==> config.mk <==
export PLATFORM = asap7
export DESIGN_NAME = inst_fetch_unit
export DESIGN_NICKNAME = d
export VERILOG_FILES = /design/src/rtl/inst_fetch_unit.sv
export SDC_FILE = /design/constraint.sdc
export NUM_CORES = 1
export LEC_CHECK = 0
export ABC_AREA = 1
export BUFFER_PORTS_ARGS = -buffer_cell BUFx2_ASAP7_75t_R
export CAP_MARGIN = 10
export CORE_MARGIN = 2.5
export CORE_UTILIZATION = 52
export CORNER = TC
export DETAILED_ROUTE_END_ITERATION = 10
export PLACE_DENSITY = 0.79
export SLEW_MARGIN = 0
export SYNTH_ARGS = -nofsm -noshare
export SYNTH_HDL_FRONTEND = slang
export SYNTH_SLANG_ARGS = --single-unit
==> constraint.sdc <==
# times in ps, capacitances in fF
create_clock -name clk -period 340 [get_ports clk]
set_clock_uncertainty 20 [all_clocks]
set_input_delay 17 -clock clk [delete_from_list [all_inputs] [get_ports clk]]
set_output_delay 17 -clock clk [all_outputs]
set_load 1 [all_outputs]
==> src/rtl/inst_fetch_unit.sv <==
// inst_fetch_unit: instruction fetch, decode and REPEAT expansion stage.
// Optional INST_FETCH_PREFETCH_EN overlaps the next fetch with the last handshake.
module inst_fetch_unit #(
  parameter int                   INST_W    = 32,
  parameter int                   OPCODE_W  = 4,
  parameter int                   ADDR_W    = 8,
  parameter int                   COUNT_W   = 16,
  parameter logic [OPCODE_W-1:0]  OP_HALT   = 4'h0,
  parameter logic [OPCODE_W-1:0]  OP_REPEAT = 4'hF
) (
  input  logic                       clk,
  input  logic                       reset,
  input  logic                       start,
  input  logic [ADDR_W-1:0]          start_addr,
  output logic                       mem_rd_en,
  output logic [ADDR_W-1:0]          mem_addr,
  input  logic [INST_W-1:0]          mem_data,
  output logic                       out_valid,
  input  logic                       out_ready,
  output logic [OPCODE_W-1:0]        out_opcode,
  output logic [INST_W-OPCODE_W-1:0] out_operand,
  output logic                       out_first,
  output logic [COUNT_W-1:0]         out_iter,
  output logic                       busy,
  output logic                       done,
  output logic                       error
);

  typedef enum logic [2:0] {
    IDLE, REQ, LATCH, ISSUE, REPLAY, HALTED
  } state_t;

  state_t                     state;
  logic [ADDR_W-1:0]          pc;
  logic [ADDR_W-1:0]          pc_inc;
  logic [COUNT_W-1:0]         rep_n;
  logic                       have_prev;
  logic                       req;
  logic                       hs;
  logic                       last_hs;
  logic                       fetch_fire;
  logic [OPCODE_W-1:0]        d_op;
  logic [INST_W-OPCODE_W-1:0] d_operand;
  logic [COUNT_W-1:0]         d_count;
  logic                       is_halt;
  logic                       is_rep;
  logic                       bad_rep;
  logic                       skip_rep;
  logic                       run_rep;

  assign pc_inc    = pc + ADDR_W'(1);
  assign d_op      = mem_data[INST_W-1 -: OPCODE_W];
  assign d_operand = mem_data[INST_W-OPCODE_W-1:0];
  assign d_count   = mem_data[COUNT_W-1:0];

  assign is_halt  = (d_op == OP_HALT);
  assign is_rep   = (d_op == OP_REPEAT);
  assign bad_rep  = is_rep && !have_prev;
  assign skip_rep = is_rep && have_prev && (d_count == '0);
  assign run_rep  = is_rep && have_prev && (d_count != '0);

  assign hs      = out_valid && out_ready;
  assign last_hs = hs && ((state == ISSUE) ||
                          (state == REPLAY && out_iter == rep_n));

`ifdef INST_FETCH_PREFETCH_EN
  assign fetch_fire = last_hs;
`else
  assign fetch_fire = 1'b0;
`endif

  assign mem_rd_en = req || fetch_fire;
  assign mem_addr  = fetch_fire ? pc_inc : pc;

  // Sequencer: fetch, decode, issue and replay with registered outputs
  always_ff @(posedge clk or posedge reset) begin
    if (reset) begin
      state       <= IDLE;
      pc          <= '0;
      rep_n       <= '0;
      have_prev   <= 1'b0;
      req         <= 1'b0;
      out_valid   <= 1'b0;
      out_opcode  <= '0;
      out_operand <= '0;
      out_first   <= 1'b0;
      out_iter    <= '0;
      busy        <= 1'b0;
      done        <= 1'b0;
      error       <= 1'b0;
    end else begin
      req <= 1'b0;
      unique case (state)
        IDLE, HALTED: begin
          if (start) begin
            pc        <= start_addr;
            done      <= 1'b0;
            error     <= 1'b0;
            have_prev <= 1'b0;
            busy      <= 1'b1;
            req       <= 1'b1;
            state     <= REQ;
          end
        end
        REQ: state <= LATCH;
        LATCH: begin
          unique case (1'b1)
            is_halt: begin
              done  <= 1'b1;
              busy  <= 1'b0;
              state <= HALTED;
            end
            bad_rep: begin
              error <= 1'b1;
              busy  <= 1'b0;
              state <= HALTED;
            end
            skip_rep: begin
              pc    <= pc_inc;
              req   <= 1'b1;
              state <= REQ;
            end
            run_rep: begin
              rep_n     <= d_count;
              out_iter  <= COUNT_W'(1);
              out_first <= 1'b0;
              out_valid <= 1'b1;
              state     <= REPLAY;
            end
            default: begin
              out_opcode  <= d_op;
              out_operand <= d_operand;
              out_first   <= 1'b1;
              out_iter    <= '0;
              have_prev   <= 1'b1;
              out_valid   <= 1'b1;
              state       <= ISSUE;
            end
          endcase
        end
        ISSUE, REPLAY: begin
          if (last_hs) begin
            pc        <= pc_inc;
            out_valid <= 1'b0;
`ifdef INST_FETCH_PREFETCH_EN
            state     <= LATCH;
`else
            req       <= 1'b1;
            state     <= REQ;
`endif
          end else if (hs) begin
            out_iter <= out_iter + COUNT_W'(1);
          end
        end
        default: state <= IDLE;
      endcase
    end
  end

endmodule

==> flow_metrics.tcl, run 1 <==
set metrics [dict create \
    grt_max_degree 58 \
    whs_endpoint "out_operand[5]$_DFFE_PP0P_" \
    cp.required_ps 368 \
    first_global_vias 5641 \
    crit_type "reg -> reg" \
    path_clk_slew_ps 26 \
    num-nets-final 941 \
    netlist.area_leader.share_pct 41.67 \
    overflow 0 \
    port_buffers 105 \
    drcViolationCount 0 \
    start_util_pct 53.85 \
    tightest_slew_ps 107.1 \
    drtIter0Drc 126 \
    setup_violations 0 \
    ys_seq_elements 82 \
    r2r_end "out_operand[16]$_DFFE_PP0P_" \
    most-common-layout-cells "BUFx2 (254), DFFASRHQNx1 (82), TIEHIx1 (82)" \
    cts_htree_levels 3 \
    n_antenna_cell 0 \
    yosysSeqAreaShare_pct 41.67 \
    cts_made_buffers 9 \
    tritoncts "done" \
    gp_congestion 0.5156 \
    worst_ir_drop_vdd_v 0.008152 \
    drive_gt1_share_pct 47.56 \
    min_period_over_period_pct 98.94 \
    die_h_um 16.98 \
    ant_nets 0 \
    dr.pass1.iters 5 \
    crit_chain "BUFx3 -> NAND3x2 -> BUFx3 -> OR3x1 -> BUFx3 -> AND2x2 -> AO21x1 -> BUFx2" \
    fmax_ghz 2.973 \
    worst_hold_slack_ps 5.565 \
    r2r_slack_ps 4 \
    post-route-cell-area_um2 102.8 \
    totalWireLength_um 1877 \
    netlist_area_um2 74.61 \
    fin_crit_ps 336.4 \
    hold_path_depth 5 \
    worstPathArrival_ps 364 \
    switching_share_pct 40.63 \
    grt_pass1_wl_um 2854 \
    p_switching_w 0.0006812 \
    layout_commonest_cell "BUFx2" \
    dr_wl_m4_um 235 \
    insertion_delay_ps 65 \
    dieArea_um2 288.3 \
    yosys_warnings 1 \
    cts_root_buf "BUFx4" \
    final_max_slew_viol_count 0 \
    crit_top_cell "BUFx3" \
    cp_slowest_cell "DFFASRHQNx1" \
    vias 5868 \
    pwr-share-seq_pct 29.1 \
    rows 43 \
    min_from "mem_data[5]" \
    clock_sinks 82 \
    min_path_type "in -> reg" \
    fp.dieW_um 16.98 \
    clockPowerShare_pct 10.4 \
    r2r_start "state[0]$_DFFE_PP0P_" \
    dp_hpwl_um 1281 \
    worstPathMaxFanout 32 \
    comb_power_share_pct 60.5 \
    endpoint_kind "flop" \
    synthDistinctLibCells 28 \
    synth_area_leader_cell "DFFASRHQNx1" \
    clockBufferDepth 2 \
    track_usage_pct 7.802 \
    hold_viol_final 0 \
    synth_area_per_cell_um2 0.1400 \
    critical_path.top_delay_family "buffers and inverters" \
    m2Wirelength_um 583 \
    coreArea_um2 138.6 \
    area_growth_pct 37.83 \
    maxSlewHeadroom_pct 66.54 \
    wl_m3_um 968 \
    power_density_nw_per_um2 16300 \
    place_area_um2 89.17 \
    final.setup.tns_ps 0 \
    routed_via_density 5.939 \
    leakage_nw 77.48 \
    drv_cap 0 \
    postSynthCellCount 533 \
    reg2regPathDepth 8 \
    wl_per_cell_um 1.900 \
    ios 106 \
    status "finished clean" \
    path_buf_inv 4 \
    internal_power_w 0.0009952 \
    startpoint_type "flop" \
    yosys-top-cells-area "DFFASRHQNx1 (42%), NOR2x1 (7.7%), AO21x1 (7.6%)" \
    max_stage_delay_ps 77 \
]
[kinds of logic (layout without fill, tap and decap cells)]
| logic type | after synthesis | count (layout) | synth area share (%) |
|---|---|---|---|
| flops | 82 | 82 | 41.67 |
| compound gates | 107 | 107 | 14.11 |
| xor+xnor | 35 | 35 | 7.661 |
| buf+inv | 107 | 395 | 7.876 |
| simple gates | 201 | 201 | 28.63 |
| other cells | 1 | 82 | 0.05863 |
[synthesized netlist by cell type, drive strengths merged]
master	number
AO21	65
AND2	38
TIEHI	1
NOR3	6
AOI21	10
NOR2	71
INV	88
OR3	1
OA211	2
BUF	19
XOR2	21
NAND2	69
OA21	4
DFFASRHQN	82
OAI21	26
NAND3	11
AND3	5
XNOR2	14
[worst register-to-register path: cells and delay by family, from the launching register on]
family                 cells  stage delay [ps]
buffers and inverters      4              126
AND/OR/NAND/NOR            3               80
flip-flops                 1               77
AO/OA/AOI/OAI              1               17
[flip-flops by register name, indices dropped and copies added (netlist names), 3 cells and up]
name / cells
out_iter: 16
out_opcode: 4
out_operand: 28
pc: 8
rep_n: 16
state: 3
[cell type report]
type,count,area (um^2)
sequential,82,31.08
timing repair buffer,291,22.38
clock buffer,13,1.341
tie,82,3.587
multi-input combinational,343,37.60
tap,86,2.508
clock inverter,3,0.2770
fill,646,35.72
inverter,88,4.053
[power by group through the flow]
| stage | sequential [W] | clock [W] | combinational [W] |
|---|---|---|---|
| after global routing | 0.000493 | 0.000184 | 0.00106 |
| after detailed placement | 0.000496 | 0 | 0.000885 |
| final | 0.000488 | 0.000174 | 0.00101 |
| after floorplan | 0.000486 | 0 | 0.000701 |
| after global placement | 0.000493 | 0 | 0.000872 |
| after CTS | 0.000487 | 0.000176 | 0.000966 |
[how the worst max path moves through the flow]
stage	startpoint	end	cells after the start
4_1_cts	state[1]$_DFFE_PP0P_	out_iter[3]$_DFFE_PP0P_	11
3_5_place_dp	state[0]$_DFFE_PP0P_	pc[6]$_DFFE_PP0P_	11
6_report	state[0]$_DFFE_PP0P_	out_operand[16]$_DFFE_PP0P_	8
2_1_floorplan	state[1]$_DFFE_PP0P_	pc[0]$_DFFE_PP0P_	11
3_3_place_gp	state[0]$_DFFE_PP0P_	pc[1]$_DFFE_PP0P_	11
5_1_grt	state[1]$_DFFE_PP0P_	out_iter[3]$_DFFE_PP0P_	11
[per-stage QoR]
step | total power, W | setup slack (ps) | utilization, % | std cells
3_5_place_dp | 0.001380 | 5.515 | 64.36 | 812
5_1_grt | 0.001738 | -3.664 | 74.22 | 988
6_report | 0.001676 | 3.607 | 74.22 | 988
2_1_floorplan | 0.001188 | -8.013 | - | 614
4_1_cts | 0.001629 | 2.553 | 73.16 | 973
3_3_place_gp | 0.001365 | 9.954 | 64.36 | 812
[per-layer routing]
metal / track usage [%] / part of all wire (%) / vias up
M1: - / - / 2262
M2: 15.05 / 31 / 3127
M3: 16.76 / 52 / 406
M4: 3.433 / 13 / 73
M5: 2.587 / 4.8 / 0
M6: 0 / 0 / 0
M7: 0 / 0 / -
[repair_timing]
action	in CTS	in global routing
hold buffers	145	1
setup endpoints to repair	0	30
hold endpoints to repair	89	3
setup buffers	0	13
resized for setup	0	4
Note: power is estimated with default switching activity, not from simulation.
==> run 2: changes to the inputs <==
Settings changed: CELL_PAD_IN_SITES_DETAIL_PLACEMENT set to 1, CELL_PAD_IN_SITES_GLOBAL_PLACEMENT set to 1, CORE_UTILIZATION 52 to 41, PLACE_DENSITY 0.79 to not set, PLACE_DENSITY_LB_ADDON set to 0.1.
==> run 2 against run 1 <==
Compared with the run above:
- critical path depth increased by 2
- largest power group unchanged
- highest routed layer unchanged
- cell count up 1.9%
- largest cell class unchanged
- global-route usage down 0.72 points
- total power grew 0.68%
- via count decreased by 1.7%
- wire length is 4.0% higher
- critical endpoint is now out_iter[7]$_DFFE_PP0P_
==> flow_metrics.tcl, run 2 (synthesis results as in run 1) <==
set metrics [dict create \
    insertion_delay_ps 66 \
    wl_m3_um 952 \
    final_max_slew_viol_count 0 \
    tritoncts "done" \
    clockBufferDepth 2 \
    place_ws_ps 1.439 \
    startpoint_type "flop" \
    crit_top_cell "OAI21x1" \
    cp.depth 10 \
    num-nets-final 948 \
    die_h_um 18.49 \
    cts_made_buffers 9 \
    fin_crit_ps 335.0 \
    dieArea_um2 341.8 \
    power_w 0.001688 \
    m2Wirelength_um 728 \
    path_clk_slew_ps 28 \
    dp_hpwl_um 1326 \
    cts_htree_levels 3 \
    cp.required_ps 369 \
    r2r_slack_ps 5 \
    worstPathArrival_ps 364 \
    drcViolationCount 0 \
    routed_via_density 5.726 \
    fmax_ghz 2.985 \
    post-route-cell-area_um2 103.9 \
    clock_sinks 82 \
    largest_register_ffs 28 \
    worstPathMaxFanout 14 \
    crit_type "reg -> reg" \
    path_buf_inv 3 \
    fp.dieW_um 18.49 \
    min_period_over_period_pct 98.54 \
    fin_ws_ps 4.961 \
    ios 106 \
    layout_commonest_cell "BUFx2" \
    dr.pass1.iters 2 \
    r2r_end "out_iter[7]$_DFFE_PP0P_" \
    startpoint "out_iter[3]$_DFFE_PP0P_" \
    reg2regPathDepth 10 \
    grt_max_degree 61 \
    grt_pass1_wl_um 3115 \
    crit_chain "BUFx3 -> XOR2x2 -> NOR3x1 -> NAND3x1 -> OAI21x1 -> INVx2 -> OAI21x1 -> BUFx10 -> NAND2x1 -> NAND2x2" \
    drtIter0Drc 103 \
    coreArea_um2 177.9 \
    critPathCapture "out_iter[7]$_DFFE_PP0P_" \
    largest_registers "out_operand x28, out_iter x16, rep_n x16" \
    wl_per_cell_um 1.938 \
    maxSlewHeadroom_pct 49.51 \
    dr_wl_m4_um 199 \
    critical_path.top_delay_family "flip-flops" \
    min_path_type "in -> async" \
    most-common-layout-cells "BUFx2 (265), DFFASRHQNx1 (82), TIEHIx1 (82)" \
    area_growth_pct 39.26 \
    worst_ir_drop_vdd_v 0.005512 \
    endpoint_kind "flop" \
    tightest_slew_ps 161.6 \
    leakage_nw 77.81 \
    hold_viol_final 0 \
    power_density_nw_per_um2 16240 \
    num-fill-cells 1397 \
    cts_root_buf "BUFx4" \
    n_antenna_cell 0 \
    status "finished clean" \
    start_util_pct 41.94 \
    vias 5766 \
    rows 49 \
    cp_slowest_cell "DFFASRHQNx1" \
    first_global_vias 5894 \
    gp_congestion 0.5249 \
    max_stage_delay_ps 75 \
    highest_layer "M5" \
    totalWireLength_um 1952 \
    place_area_um2 89.11 \
    overflow 0 \
    drv_cap 0 \
    r2r_start "out_iter[3]$_DFFE_PP0P_" \
    top_register "out_operand" \
    track_usage_pct 7.084 \
    drive_gt1_share_pct 47.96 \
    port_buffers 105 \
    setup_violations 0 \
    ant_nets 0 \
]
==> run 2: where the power goes <==
| part | leakage (nW) | switching [W] | internal (W) | total, W |
|---|---|---|---|---|
| clock network | 2.30 | 0.000114 | 0.0000796 | 0.000194 |
| registers | 13.9 | 0.0000600 | 0.000418 | 0.000478 |
| logic | 61.6 | 0.000515 | 0.000500 | 0.00102 |
| total | 77.8 | 0.000689 | 0.000998 | 0.00169 |
==> run 2: final cells by class <==
type                    count  area, um^2  area share [%]
inverters                  88       4.053           3.901
tie cells                  82       3.587           3.452
clock inverters             5      0.7436          0.7157
flip-flops and latches     82       31.08           29.92
repair buffers            298       22.67           21.82
clock buffers              11       1.298           1.249
multi-input cells         343       37.60           36.19
well taps                  98       2.858           2.750
==> run 2: worst reg2reg max path, delay by kind of cell, from the launching register on <==
kind                      cells  stage delay [ps]
AOI/OAI and AO/OA             2               47
xor gates and xnor gates      1               27
buffers and inverters         3               75
and+or+nand+nor               4               74
DFF                           1               75
==> run 2: how the worst min path moves through the flow <==
| stage | startpoint | end | slack [ps] |
|---|---|---|---|
| 2_1_floorplan | mem_data[28] | out_opcode[0]$_DFFE_PP0P_ | 5 |
| 3_3_place_gp | mem_data[25] | out_operand[25]$_DFFE_PP0P_ | 22 |
| 3_5_place_dp | mem_data[24] | out_operand[24]$_DFFE_PP0P_ | 22 |
| 4_1_cts | mem_data[29] | out_opcode[1]$_DFFE_PP0P_ | 0.3 |
| 5_1_grt | mem_data[3] | out_operand[3]$_DFFE_PP0P_ | 1 |
| 6_report | reset | state[2]$_DFFE_PP0P_ | 2 |
==> run 2: metal layers <==
layer | vias up | GRT usage, %
M1 | 2275 | -
M2 | 3169 | 14.78
M3 | 259 | 14.30
M4 | 63 | 3.351
M5 | 0 | 2.049
M6 | 0 | 0
M7 | - | 0
==> run 2: what timing repair did <==
action / 4_1_cts / 5_1_grt
gates resized for setup: 0 / 1
endpoints found under the hold margin: 86 / 3
endpoints found under the setup margin: 4 / 11
hold buffers: 157 / 3
setup buffers: 2 / 9
pin swaps: 0 / 2
cloned: 0 / 0
==> run 2: metrics by stage <==
| stage | cells | hold slack, ps | util [%] | TNS [ps] |
|---|---|---|---|---|
| 2_1_floorplan | 614 | 4.898 | - | -8.013 |
| 3_3_place_gp | 820 | 21.62 | 50.09 | 0 |
| 3_5_place_dp | 820 | 21.91 | 50.09 | 0 |
| 4_1_cts | 995 | 0.2850 | 57.77 | 0 |
| 5_1_grt | 1007 | 1.145 | 58.40 | -1.556 |
| 6_report | 1007 | 1.621 | 58.40 | 0 |
